$ cat config.mk
export PLATFORM = ihp-sg13g2
export DESIGN_NAME = seq_gen
export DESIGN_NICKNAME = d
export VERILOG_FILES = /design/src/rtl/seq_gen.sv
export SDC_FILE = /design/constraint.sdc
export NUM_CORES = 1
export LEC_CHECK = 0
export ABC_AREA = 1
export ABC_CLOCK_PERIOD_IN_PS = 2200
export BUFFER_PORTS_ARGS = -buffer_cell sg13g2_buf_2
export CORE_MARGIN = 25
export CORE_UTILIZATION = 31
export DETAILED_ROUTE_END_ITERATION = 8
export PLACE_DENSITY = 0.49
export SLEW_MARGIN = 25
export SYNTH_ARGS = -nofsm -noshare
export SYNTH_HDL_FRONTEND = slang
export SYNTH_SLANG_ARGS = --single-unit
$ cat constraint.sdc
create_clock -name clk -period 2.2 [get_ports clk]
set_input_delay 0 -clock clk [delete_from_list [all_inputs] [get_ports clk]]
set_output_delay 0 -clock clk [all_outputs]
set_load 0.05 [all_outputs]
$ cat src/rtl/seq_gen.sv
// seq_gen: serial pattern transmitter, MSB-first, one bit per clock, followed by a programmable idle gap.
// Optional build macro SEQ_GEN_REPEAT_EN adds repeat_en/stop ports for continuous re-transmission.
//
// state   | meaning
// S_IDLE  | waiting for start_valid; start_ready high
// S_SHIFT | driving one pattern bit per cycle, bit_cnt = index of bit on seqOut
// S_GAP   | idle gap after last bit, gap_cnt counts down to 0
module seq_gen #(
  parameter int PAT_W = 8,
  parameter int LEN_W = 4,
  parameter int GAP_W = 4
) (
  input  logic             clk,
  input  logic             rst,
`ifdef SEQ_GEN_REPEAT_EN
  input  logic             repeat_en,
  input  logic             stop,
`endif
  input  logic             start_valid,
  output logic             start_ready,
  input  logic [PAT_W-1:0] pattern,
  input  logic [LEN_W-1:0] pat_len,
  input  logic [GAP_W-1:0] gap,
  output logic             seqOut,
  output logic             seqValid,
  output logic             busy,
  output logic             done
);

  typedef enum logic [1:0] {S_IDLE, S_SHIFT, S_GAP} state_t;

  localparam logic [LEN_W-1:0] LEN_MAX = LEN_W'(PAT_W);
  localparam logic [LEN_W-1:0] LEN_ONE = LEN_W'(1);
  localparam logic [GAP_W-1:0] GAP_ONE = GAP_W'(1);

  state_t             state, nxt_state;
  logic [PAT_W-1:0]   pat_q;
  logic [LEN_W-1:0]   len_q;
  logic [GAP_W-1:0]   gap_q;
  logic [LEN_W-1:0]   bit_cnt, nxt_bit;
  logic [GAP_W-1:0]   gap_cnt, nxt_gap;
  logic [LEN_W-1:0]   len_eff;
  logic [PAT_W-1:0]   sel_src;
  logic [LEN_W-1:0]   sel_idx;
  logic               nxt_out, nxt_valid, nxt_done, restart, accept, again;

  assign start_ready = (state == S_IDLE);
  assign accept      = (state == S_IDLE) && start_valid;
  assign len_eff     = (pat_len == '0 || pat_len > LEN_MAX) ? LEN_MAX : pat_len;

`ifdef SEQ_GEN_REPEAT_EN
  logic rep_q, stop_q;

  // stop is sticky for the rest of the transmission; the current pass still completes
  always_ff @(posedge clk or negedge rst) begin
    if (!rst) begin
      rep_q  <= 1'b0;
      stop_q <= 1'b0;
    end else if (accept) begin
      rep_q  <= repeat_en;
      stop_q <= 1'b0;
    end else if (stop && state != S_IDLE) begin
      stop_q <= 1'b1;
    end
  end

  assign again = rep_q && !stop_q && !stop;
`else
  assign again = 1'b0;
`endif

  always_comb begin
    nxt_state = state;
    nxt_bit   = bit_cnt;
    nxt_gap   = gap_cnt;
    nxt_valid = 1'b0;
    nxt_done  = 1'b0;
    restart   = 1'b0;
    sel_src   = pat_q;
    sel_idx   = bit_cnt - LEN_ONE;
    case (state)
      S_IDLE: begin
        if (start_valid) begin
          nxt_state = S_SHIFT;
          nxt_bit   = len_eff - LEN_ONE;
          sel_src   = pattern;
          sel_idx   = len_eff - LEN_ONE;
          nxt_valid = 1'b1;
          nxt_done  = (len_eff == LEN_ONE);
        end
      end
      S_SHIFT: begin
        if (bit_cnt != '0) begin
          nxt_bit   = bit_cnt - LEN_ONE;
          nxt_valid = 1'b1;
          nxt_done  = (bit_cnt == LEN_ONE);
        end else if (gap_q != '0) begin
          nxt_state = S_GAP;
          nxt_gap   = gap_q - GAP_ONE;
        end else if (again) begin
          restart = 1'b1;
        end else begin
          nxt_state = S_IDLE;
        end
      end
      S_GAP: begin
        if (gap_cnt != '0) nxt_gap = gap_cnt - GAP_ONE;
        else if (again)    restart = 1'b1;
        else               nxt_state = S_IDLE;
      end
      default: nxt_state = S_IDLE;
    endcase
    if (restart) begin
      nxt_state = S_SHIFT;
      nxt_bit   = len_q - LEN_ONE;
      sel_idx   = len_q - LEN_ONE;
      nxt_valid = 1'b1;
      nxt_done  = (len_q == LEN_ONE);
    end
    nxt_out = nxt_valid && |(sel_src & (PAT_W'(1) << sel_idx));
  end

  always_ff @(posedge clk or negedge rst) begin
    if (!rst) begin
      state    <= S_IDLE;
      pat_q    <= '0;
      len_q    <= '0;
      gap_q    <= '0;
      bit_cnt  <= '0;
      gap_cnt  <= '0;
      seqOut   <= 1'b0;
      seqValid <= 1'b0;
      done     <= 1'b0;
      busy     <= 1'b0;
    end else begin
      if (accept) begin
        pat_q <= pattern;
        len_q <= len_eff;
        gap_q <= gap;
      end
      state    <= nxt_state;
      bit_cnt  <= nxt_bit;
      gap_cnt  <= nxt_gap;
      seqOut   <= nxt_out;
      seqValid <= nxt_valid;
      done     <= nxt_done;
      busy     <= (nxt_state != S_IDLE);
    end
  end

endmodule

==> summary.txt, run 1 <==
Detailed routing
  – Vias per Instance: 5.36
  – Antenna-violating nets left: 0
  – 1st-pass router iterations: 4
  – Wirelength per Cell: between 20 and 25 um
  – Via count: 1099
  – Metal2 wire length: ~2.5 mm
  – DRC violations left: 0
  – Routed WL: approximately 4.5 mm
  – DRT iter0 DRCs: 53
  – Top layer in use: Metal4
  – Wire length on Metal4: between 100 and 150 um
  – Metal3 WL: 1.91 mm

Logic synthesis
  – Synthesis-stage register bit count: 25
  – Post-Synthesis Cells: between 150 and 200
  – Register area share after synthesis: 50.1%
  – Library cells used by synthesis: 24
  – Syn Area/Cell: 15.0 um^2
  – Mapped Area: around 2400 um^2
  – Yosys Warn Count: 1
  – Syn nets: 182

Clock network
  – H-tree level count: 2
  – CTS max path bufs: 2
  – Num CTS Buffers: 5
  – Clk sinks: 25
  – Clock transition at path regs: 0.05 ns
  – CTS tree: built
  – Post-cts sizing count: 0
  – Clock Tree Root: buf_4
  – Clock Latency Late Sink: 0.19 ns
  – Setup Buffers After CTS: 0
  – Post-CTS Hold Fix Bufs: 5

Worst hold path
  – HP Class: input pin to flip-flop
  – Hold path startpoint: gap[1]

Timing
  – Final Hold Fails: 0
  – # setup viols final: 0
  – Fmax achieved: 770 MHz
  – Max-fanout violation count: 0
  – Worst Skew: approximately 0.0033 ns
  – Rel. slew slack: 89.3%
  – Fin crit share: 59.1%
  – Min Tclk post-route: approximately 1.3 ns
  – Pins Over Slew Limit: 0
  – Fin Setup TNS: 0 ns
  – RSZ-0062 raised after global routing: no
  – Worst Max-Slew Pin Slew: 0.269 ns

Global route
  – Largest net degree at the start of global routing: 9
  – Total Routing Usage GR: about 3.5%
  – Initial antenna violation count: 0
  – First-pass GRT wire length: 7.62 mm
  – Total global routing overflow: 0
  – Vias in the first global route: 1224

Pwr
  – Ratio of total power to cell area: 656 nW/um^2
  – Int Power: between 0.001 and 0.0015 W
  – Clock network power share: 9.9%
  – Leak Pwr: 313 nW
  – Seq pwr share: ~52%
  – NetSw: ~0.00059 W
  – Comb pwr share: 38.4%
  – Total power: roughly 0.0019 W
  – Maximum vdd drop: 4730 uV
  – Sw Share: between 30% and 40%

Flow run
  – # Max-Cap Violations: 0

Setup path
  – Worst reg2reg path startpoint: state[0]
  – Setup CP Type: flip-flop to flip-flop
  – Critical Path RT: 2.29 ns
  – Worst Path Max Fanout: 7
  – Arrival time worst endpoint: 1.39 ns
  – Worst setup EP type: flip-flop
  – Crit start category: flip-flop
  – CP startpoint: state[0]

Cells and area
  – Leading cell types in the layout, fill and taps excluded: 25 x dfrbpq_1, 24 x inv_1, 24 x nand2_1
  – Area Growth Syn to Fin: 16.9%
  – Antenna diode count: 0
  – Commonest non-fill, non-tap cell in the layout: dfrbpq_1
  – Area of the multi-input gates: 1070 um^2
  – Reg area: 1220 um^2
  – Layout Nets: 223
  – Share of cells above drive strength 1: about a fifth
  – Layout fillers: 507
  – Design Area, Final: between 2000 and 3000 um^2
  – Final core occ: a little under two fifths

Outcome
  – Status: finished clean

Die
  – Die W: ~140 um
  – Core Rows: 23
  – TAP cells: 0
  – Initial core utilization: 31.9%
  – Die Y: 139 um
  – Die area: 19300 um^2
  – Area of the core: 7680 um^2
  – Top-Level Pins: 24

Placed design
  – DP Area: 2690 um^2
  – IO buf count: 23
  – Dpl hpwl: 3.77 mm
  – Routability Congestion: 0.480
power by group through the flow:
stage / registers, W / logic (W) / clock network, W
3_3_place_gp: 0.000979 / 0.000718 / 0
6_report: 0.000969 / 0.000719 / 0.000186
2_1_floorplan: 0.000997 / 0.000529 / 0
5_1_grt: 0.000987 / 0.000830 / 0.000215
3_5_place_dp: 0.000979 / 0.000720 / 0
4_1_cts: 0.000972 / 0.000730 / 0.000196
layout make-up:
cell class / instances / share of cell area (%)
multi-input cells: 113 / 37.4
flip-flops and latches: 25 / 42.8
repair buffers: 36 / 12.2
inverters: 23 / 4.51
clock inverters: 3 / 0.571
clock buffers: 5 / 2.54
cells in the mapped netlist, drive strengths merged:
master	n	share of area, %
a21oi	13	5.3
and2	1	0.37
buf	2	0.96
dfrbpq	25	50
inv	23	5.3
mux2	6	4.5
nand2	29	9.3
nand2b	6	2.2
nand3	5	1.9
nand4	2	0.89
nor2	22	7.0
nor2b	4	1.6
nor3	2	1.0
nor4	1	0.45
o21ai	17	6.3
or3	1	0.52
xnor2	4	2.4
flip-flops by register name, indices dropped and copies added (netlist names):
| name | flops |
|---|---|
| bit_cnt | 4 |
| busy | 1 |
| done | 1 |
| gap_cnt | 4 |
| gap_q | 4 |
| pat_q | 8 |
| seqOut | 1 |
| state | 2 |
worst max-delay path, cell delays in order, from the launching register on:
cell,delay [ns]
dfrbpq_1,0.23
nor2_2,0.07
nand2_2,0.06
buf_1,0.14
buf_1,0.19
mux2_1,0.21
nand2_1,0.04
nand2_1,0.05
nor2b_1,0.06
nand2_1,0.06
nor2b_2,0.08
final timing paths:
kind                         endpoint  slack (ns)  cells after the start
hold / removal               gap_q[1]       0.006                      2
min in group asynchronous    gap_q[0]        0.37                      2
setup reg to reg               seqOut        0.90                     10
setup / recovery               seqOut        0.90                     10
max in group asynchronous    pat_q[1]        1.54                      3
hold reg to reg            gap_cnt[0]        0.31                      2
kinds of logic after synthesis:
group / count (synthesis) / synth area share (%)
buffers and inverters: 25 / 6.23
XOR/XNOR: 4 / 2.37
AO/OA/AOI/OAI: 30 / 11.6
flip-flops: 25 / 50.1
AND/OR/NAND/NOR: 73 / 25.3
multiplexers: 6 / 4.45
per-stage QoR:
step                setup WS [ns]  cells  hold slack (ns)
finish                      0.901    205          0.00640
global route                0.764    205          0.00118
floorplan                   0.908    163           0.0970
detailed placement          0.890    192            0.174
global placement            0.921    192            0.172
CTS                         0.876    205          0.00264
metal layers:
layer / vias up / GRT usage (%)
Metal1: 628 / -
Metal2: 450 / 8.76
Metal3: 21 / 5.54
Metal4: 0 / 0
Metal5: - / 0
Power figures use the tool's default switching activity.
==> inputs of run 2 (changes only) <==
--- a/config.mk
+++ b/config.mk
@@ -5,13 +5,13 @@
 export SDC_FILE = /design/constraint.sdc
 export NUM_CORES = 1
 export LEC_CHECK = 0
-export ABC_AREA = 1
-export ABC_CLOCK_PERIOD_IN_PS = 2200
+export ABC_AREA = 0
+export ABC_CLOCK_PERIOD_IN_PS = 1100
 export BUFFER_PORTS_ARGS = -buffer_cell sg13g2_buf_2
 export CORE_MARGIN = 25
 export CORE_UTILIZATION = 31
 export DETAILED_ROUTE_END_ITERATION = 8
-export PLACE_DENSITY = 0.49
+export PLACE_DENSITY = 0.51
 export SLEW_MARGIN = 25
 export SYNTH_ARGS = -nofsm -noshare
 export SYNTH_HDL_FRONTEND = slang
==> constraint.sdc (replaced) <==
create_clock -name clk -period 1.1 [get_ports clk]
set_input_delay 0 -clock clk [delete_from_list [all_inputs] [get_ports clk]]
set_output_delay 0 -clock clk [all_outputs]
set_load 0.05 [all_outputs]
==> summary.txt, run 2 <==
Outcome
  – Status: finished clean (unchanged)

Pwr
  – Seq pwr share: 50.1% (was 51.7%)
  – Sw Share: 31.1% (was 31.7%)
  – Ratio of total power to cell area: 1290 nW/um^2 (was 656 nW/um^2)
  – Comb pwr share: 40.3% (was 38.4%)
  – Int Power: 0.00278 W (was 0.00128 W)
  – Maximum vdd drop: 17000 uV (was 4730 uV)
  – Clock network power share: 9.5% (was 9.9%)
  – Leak Pwr: 309 nW (was 313 nW)
  – NetSw: 0.00126 W (was 0.000595 W)

Logic synthesis
  – Syn Area/Cell: 17.8 um^2 (was 15.0 um^2)
  – Count leader, synth: dfrbpq_1 (unchanged)
  – Synth top cells by count: 25 x dfrbpq_1, 15 x o21ai_1, 14 x mux2_1, 10 x a21oi_1 (was 25 x dfrbpq_1, 24 x nand2_1, 21 x inv_1, 19 x nor2_1, 17 x o21ai_1)
  – Primary FF master, synth: dfrbpq_1 (unchanged)
  – Register area share after synthesis: 47.7% (was 50.1%)
  – Leading area contributor after synthesis: dfrbpq_1 (unchanged)
  – Mapped Area: 2570 um^2 (was 2450 um^2)
  – Library cells used by synthesis: 32 (was 24)
  – Area contributors post-synth: dfrbpq_1 48%, mux2_1 9.9%, o21ai_1 5.3%, a21oi_1 3.5%, a221oi_1 2.3% (was dfrbpq_1 50%, nand2_1 7.1%, o21ai_1 6.3%, nor2_1 5.6%, inv_1 4.7%)
  – Syn nets: 163 (was 182)
  – Post-Synthesis Cells: 144 (was 163)
  – Yosys Warn Count: 1 (unchanged)
  – Yosys top cell area share: 47.7% (was 50.1%)
  – Synthesis-stage register bit count: 25 (unchanged)

Global route
  – Initial antenna violation count: 0 (unchanged)
  – Total global routing overflow: 0 (unchanged)
  – Vias in the first global route: 1346 (was 1224)
  – Largest net degree at the start of global routing: 9 (unchanged)
  – First-pass GRT wire length: 8.30 mm (was 7.62 mm)
  – Total Routing Usage GR: 3.79% (was 3.48%)

Timing
  – Final worst slack: 0.0330 ns (was 0.901 ns)
  – Rel. slew slack: 90.1% (was 89.3%)
  – # setup viols final: 0 (unchanged)
  – Pins Over Slew Limit: 0 (unchanged)
  – Worst Skew: 0.00289 ns (was 0.00326 ns)
  – Fmax achieved: 937 MHz (was 770 MHz)
  – Max-fanout violation count: 0 (unchanged)
  – Final Hold Fails: 0 (unchanged)
  – Min Tclk post-route: 1.07 ns (was 1.30 ns)
  – RSZ-0062 raised after global routing: yes (was no)
  – Fin Setup TNS: 0 ns (unchanged)
  – Worst Max-Slew Pin Slew: 0.248 ns (was 0.269 ns)
  – Fin crit share: 97.0% (was 59.1%)

Setup path
  – Arrival time worst endpoint: 1.14 ns (was 1.39 ns)
  – Crit path depth: 6 (was 10)
  – R2R setup slack: 0.03 ns (was 0.90 ns)
  – CP peak stage delay: 0.20 ns (was 0.23 ns)
  – Crit-path most repeated cell: a221oi_1 (was nand2_1)
  – Worst Path Max Fanout: 5 (was 7)
  – Worst setup EP type: flip-flop (unchanged)
  – R2R cell count: 6 (was 10)
  – Crit-path cells: or2_2 > nor2_2 > buf_2 > nand4_1 > a221oi_1 > a221oi_1 (was nor2_2 > nand2_2 > buf_1 > buf_1 > mux2_1 > nand2_1 > nand2_1 > nor2b_1 > nand2_1 > nor2b_2)
  – Cell family with most CP delay: simple AND/OR/NAND/NOR gates (unchanged)
  – Critical Path RT: 1.17 ns (was 2.29 ns)
  – Crit start category: flip-flop (unchanged)
  – Slowest CP cell: dfrbpq_2 (was dfrbpq_1)
  – Setup CP Type: flip-flop to flip-flop (unchanged)
  – CP bufs+invs: 1 (was 2)

Die
  – Die W: 141 um (was 139 um)
  – Initial core utilization: 32.7% (was 31.9%)
  – Top-Level Pins: 24 (unchanged)
  – Core Rows: 23 (unchanged)
  – Die area: 19900 um^2 (was 19300 um^2)
  – TAP cells: 0 (unchanged)
  – Area of the core: 7850 um^2 (was 7680 um^2)
  – Die Y: 141 um (was 139 um)

Detailed routing
  – DRT iter0 DRCs: 49 (was 53)
  – Wirelength per Cell: 26.3 um (was 22.1 um)
  – Via count: 1231 (was 1099)
  – DRC violations left: 0 (unchanged)
  – Antenna-violating nets left: 0 (unchanged)
  – Routed WL: 5.29 mm (was 4.52 mm)
  – Vias per Instance: 6.12 (was 5.36)
  – 1st-pass router iterations: 5 (was 4)

Cells and area
  – Design Area, Final: 3140 um^2 (was 2860 um^2)
  – Max FFs per register: 8 (unchanged)
  – Leading cell types in the layout, fill and taps excluded: 27 x buf_2, 23 x dfrbpq_1, 17 x buf_1 (was 25 x dfrbpq_1, 24 x inv_1, 24 x nand2_1)
  – Area Growth Syn to Fin: 22.3% (was 16.9%)
  – Layout fillers: 501 (was 507)
  – Layout Cells excl Fill: 201 (was 205)
  – Largest register by flop count: pat_q (unchanged)
  – Commonest non-fill, non-tap cell in the layout: buf_2 (was dfrbpq_1)
  – Final core occ: 40.0% (was 37.2%)
  – Antenna diode count: 0 (unchanged)
  – Layout Nets: 219 (was 223)
  – Share of cells above drive strength 1: 22.9% (was 20.5%)

Placed design
  – Placed insts: 180 (was 192)
  – Dpl hpwl: 3.98 mm (was 3.77 mm)
  – IO buf count: 23 (unchanged)
  – Setup WS pre-CTS: -0.00369 ns (was 0.890 ns)
  – DP Area: 2840 um^2 (was 2690 um^2)
  – Routability Congestion: 0.486 (was 0.480)

Clock network
  – H-tree level count: 2 (unchanged)
  – Clock Tree Root: buf_4 (unchanged)
  – Clk sinks: 25 (unchanged)
  – CTS max path bufs: 2 (unchanged)
  – Clock transition at path regs: 0.05 ns (about the same)
  – CTS tree: built (unchanged)
  – Num CTS Buffers: 5 (unchanged)
  – Clock Latency Late Sink: 0.20 ns (was 0.19 ns)

Worst hold path
  – HP Class: input pin to flip-flop (unchanged)
  – Hold depth: 2 (unchanged)

Flow run
  – # Max-Cap Violations: 0 (unchanged)
-- run 2: repair_timing --
action,4_1_cts,5_1_grt
hold buffers,8,0
endpoints found under the setup margin,9,8
endpoints found under the hold margin,8,0
resized for setup,2,7
pin swaps,0,4
setup buffers,0,5
-- run 2: through the flow --
stage | power [W] | hold slack (ns)
3_3_place_gp | 0.00351 | 0.190
4_1_cts | 0.00396 | 0.000968
3_5_place_dp | 0.00354 | 0.187
5_1_grt | 0.00430 | 0.000215
6_report | 0.00404 | 0.00780
2_1_floorplan | 0.00318 | 0.0970
-- run 2: cells by family after synthesis --
| kind of cell | count (synthesis) | synth area share [%] |
|---|---|---|
| XOR/XNOR | 5 | 2.83 |
| AND/OR/NAND/NOR | 53 | 20.1 |
| buffers and inverters | 11 | 4.38 |
| AO/OA/AOI/OAI | 34 | 13.6 |
| flip-flops | 25 | 47.7 |
| multiplexers | 16 | 11.4 |
-- run 2: routing by layer --
metal   global-route usage [%]  wire, um  vias up
Metal4                       0        63        0
Metal1                       -         -      655
Metal2                    9.99      2960      563
Metal5                       0         0        -
Metal3                    5.67      2270       13
-- run 2: power groups by stage --
stage	sequential, W	clock [W]	combinational (W)
after floorplan	0.00209	0	0.00110
after global placement	0.00203	0	0.00148
after detailed placement	0.00204	0	0.00150
after CTS	0.00203	0.000401	0.00153
after global routing	0.00208	0.000438	0.00179
final	0.00203	0.000386	0.00163
-- run 2: final timing paths --
| kind | from | to |
|---|---|---|
| worst max-delay path | state[1] | seqOut |
| worst min-delay path | pattern[4] | pat_q[4] |
| worst max register to register | state[1] | seqOut |
| worst min register to register | pat_q[3] | pat_q[3] |
| max in group asynchronous | rst | gap_cnt[3] |
| min in group asynchronous | rst | busy |
-- run 2: layout make-up --
class                   instances  area (um^2)  share of cell area (%)
inverters                       7         50.8                    1.62
multi-input cells             108         1250                    39.8
clock buffers                   5         72.6                    2.31
repair buffers                 53          523                    16.6
clock inverters                 3         16.3                   0.520
flip-flops and latches         25         1230                    39.1
==> inputs of run 3 (changes only) <==
--- a/config.mk
+++ b/config.mk
@@ -11,7 +11,6 @@
 export CORE_MARGIN = 25
 export CORE_UTILIZATION = 31
 export DETAILED_ROUTE_END_ITERATION = 8
-export PLACE_DENSITY = 0.51
 export SLEW_MARGIN = 25
 export SYNTH_ARGS = -nofsm -noshare
 export SYNTH_HDL_FRONTEND = slang
==> summary.txt, run 3 (synthesis results as in run 2) <==
Detailed routing
  – Routed WL: 4.87 mm (was 5.29 mm)
  – DRT iter0 DRCs: 62 (was 49)
  – Via count: 1222 (was 1231)
  – Antenna-violating nets left: 0 (unchanged)
  – 1st-pass router iterations: 4 (was 5)
  – DRC violations left: 0 (unchanged)
  – Wirelength per Cell: 23.6 um (was 26.3 um)
  – Vias per Instance: 5.93 (was 6.12)

Placed design
  – Setup WS pre-CTS: 0.0479 ns (was -0.00369 ns)
  – Placed insts: 182 (was 180)
  – IO buf count: 23 (unchanged)
  – Dpl hpwl: 3.78 mm (was 3.98 mm)
  – DP Area: 2860 um^2 (was 2840 um^2)
  – Routability Congestion: 0.483 (was 0.486)

Timing
  – Fin crit share: 95.1% (was 97.0%)
  – # setup viols final: 0 (unchanged)
  – Pins Over Slew Limit: 0 (unchanged)
  – Min Tclk post-route: 1.05 ns (was 1.07 ns)
  – Worst Skew: 0.00637 ns (was 0.00289 ns)
  – Max-fanout violation count: 0 (unchanged)
  – RSZ-0062 raised after global routing: yes (unchanged)
  – Worst Max-Slew Pin Slew: 0.228 ns (was 0.248 ns)
  – Fmax achieved: 956 MHz (was 937 MHz)
  – Rel. slew slack: 90.9% (was 90.1%)
  – Final worst slack: 0.0543 ns (was 0.0330 ns)
  – Final Hold Fails: 0 (unchanged)

Die
  – Area of the core: 7850 um^2 (unchanged)
  – Top-Level Pins: 24 (unchanged)
  – Initial core utilization: 32.7% (unchanged)
  – TAP cells: 0 (unchanged)
  – Die W: 141 um (unchanged)
  – Core Rows: 23 (unchanged)
  – Die area: 19900 um^2 (unchanged)
  – Die Y: 141 um (unchanged)

Clock network
  – Clk sinks: 25 (unchanged)
  – Num CTS Buffers: 5 (unchanged)
  – Clock Tree Root: buf_4 (unchanged)
  – Clock transition at path regs: 0.05 ns (about the same)
  – CTS tree: built (unchanged)
  – H-tree level count: 2 (unchanged)
  – CTS max path bufs: 2 (unchanged)
  – Clock Latency Late Sink: 0.20 ns (about the same)

Cells and area
  – Reg area: 1230 um^2 (unchanged)
  – Leading cell types in the layout, fill and taps excluded: 27 x buf_2, 23 x dfrbpq_1, 18 x buf_1 (was 27 x buf_2, 23 x dfrbpq_1, 17 x buf_1)
  – Layout fillers: 511 (was 501)
  – Max FFs per register: 8 (unchanged)
  – Layout Cells excl Fill: 206 (was 201)
  – Antenna diode count: 0 (unchanged)
  – Commonest non-fill, non-tap cell in the layout: buf_2 (unchanged)
  – Share of cells above drive strength 1: 22.3% (was 22.9%)
  – Largest register by flop count: pat_q (unchanged)
  – Area of the multi-input gates: 1250 um^2 (about the same)
  – Area Growth Syn to Fin: 24.5% (was 22.3%)
  – Layout Nets: 224 (was 219)
  – Design Area, Final: 3200 um^2 (was 3140 um^2)

Global route
  – Total Routing Usage GR: 3.48% (was 3.79%)
  – Vias in the first global route: 1264 (was 1346)
  – Total global routing overflow: 0 (unchanged)
  – Initial antenna violation count: 0 (unchanged)
  – Largest net degree at the start of global routing: 9 (unchanged)
  – First-pass GRT wire length: 7.61 mm (was 8.30 mm)

Pwr
  – Ratio of total power to cell area: 1250 nW/um^2 (was 1290 nW/um^2)
  – Total power: 0.00398 W (was 0.00404 W)
  – Maximum vdd drop: 12200 uV (was 17000 uV)
  – Leak Pwr: 304 nW (was 309 nW)

Setup path
  – Worst setup EP type: flip-flop (unchanged)
  – Crit start category: flip-flop (unchanged)
  – Critical Path RT: 1.18 ns (was 1.17 ns)
  – Setup CP Type: flip-flop to flip-flop (unchanged)
  – Arrival time worst endpoint: 1.12 ns (was 1.14 ns)
  – Worst Path Max Fanout: 5 (unchanged)

Flow run
  – # Max-Cap Violations: 0 (unchanged)

Worst hold path
  – HP Class: input pin to flip-flop (unchanged)

Outcome
  – Status: finished clean (unchanged)
[run 3: cell types whose count changed in the layout (fill, tap and decap cells not counted), sizes merged]
cell	delta
dlygate4sd3	+4
buf	+1
[run 3: cell type report]
cell class,count,area share [%]
Inverter,7,1.36
Timing Repair Buffer,58,18.3
Clock inverter,3,0.511
Clock buffer,5,2.27
Sequential cell,25,38.4
Multi-Input combinational cell,108,39.1
[run 3: path summary, 6_finish.rpt]
kind | from | end | slack (ns) | cells past startpoint
max in group asynchronous | rst | gap_q[3] | 0.46 | 3
min reg2reg | gap_cnt[2] | gap_cnt[2] | 0.32 | 2
min | pattern[7] | pat_q[7] | 0.01 | 2
min in group asynchronous | rst | state[1] | 0.35 | 2
max reg2reg | state[1] | seqOut | 0.05 | 7
max | state[1] | seqOut | 0.05 | 7
[run 3: where the power goes]
part           internal [W]  switching [W]
combinational      0.000773       0.000791
sequential          0.00182       0.000216
clock              0.000176       0.000208
total               0.00277        0.00121
[run 3: metrics by stage]
| stage | utilization [%] | TNS [ns] | hold slack (ns) |
|---|---|---|---|
| 3_3_place_gp | 36.4 | 0 | 0.181 |
| 4_1_cts | 39.6 | 0 | 0.00137 |
| 6_report | 40.7 | 0 | 0.0131 |
| 3_5_place_dp | 36.4 | 0 | 0.188 |
| 5_1_grt | 40.7 | -0.0262 | 0.00342 |
| 2_1_floorplan | - | 0 | 0.0970 |
[run 3: metal layers]
metal,track usage [%],vias up,wire (um)
Metal1,-,662,-
Metal2,8.37,536,2580
Metal3,5.82,22,2180
Metal4,0,2,100
Metal5,0,-,2
[run 3: what timing repair did]
item                                    in CTS  in global routing
setup buffers                                0                  4
hold buffers                                10                  2
endpoints found under the hold margin       10                  2
endpoints found under the setup margin       0                 12
gates resized for setup                      0                  7
[run 3: worst max-delay path, cell delays in order, from the launching register on]
cell and delay [ns]:
dfrbpq_2 0.19, or2_1 0.15, buf_2 0.11, inv_4 0.04, nand4_1 0.11, a221oi_1 0.16, nand3b_1 0.11, a221oi_1 0.07
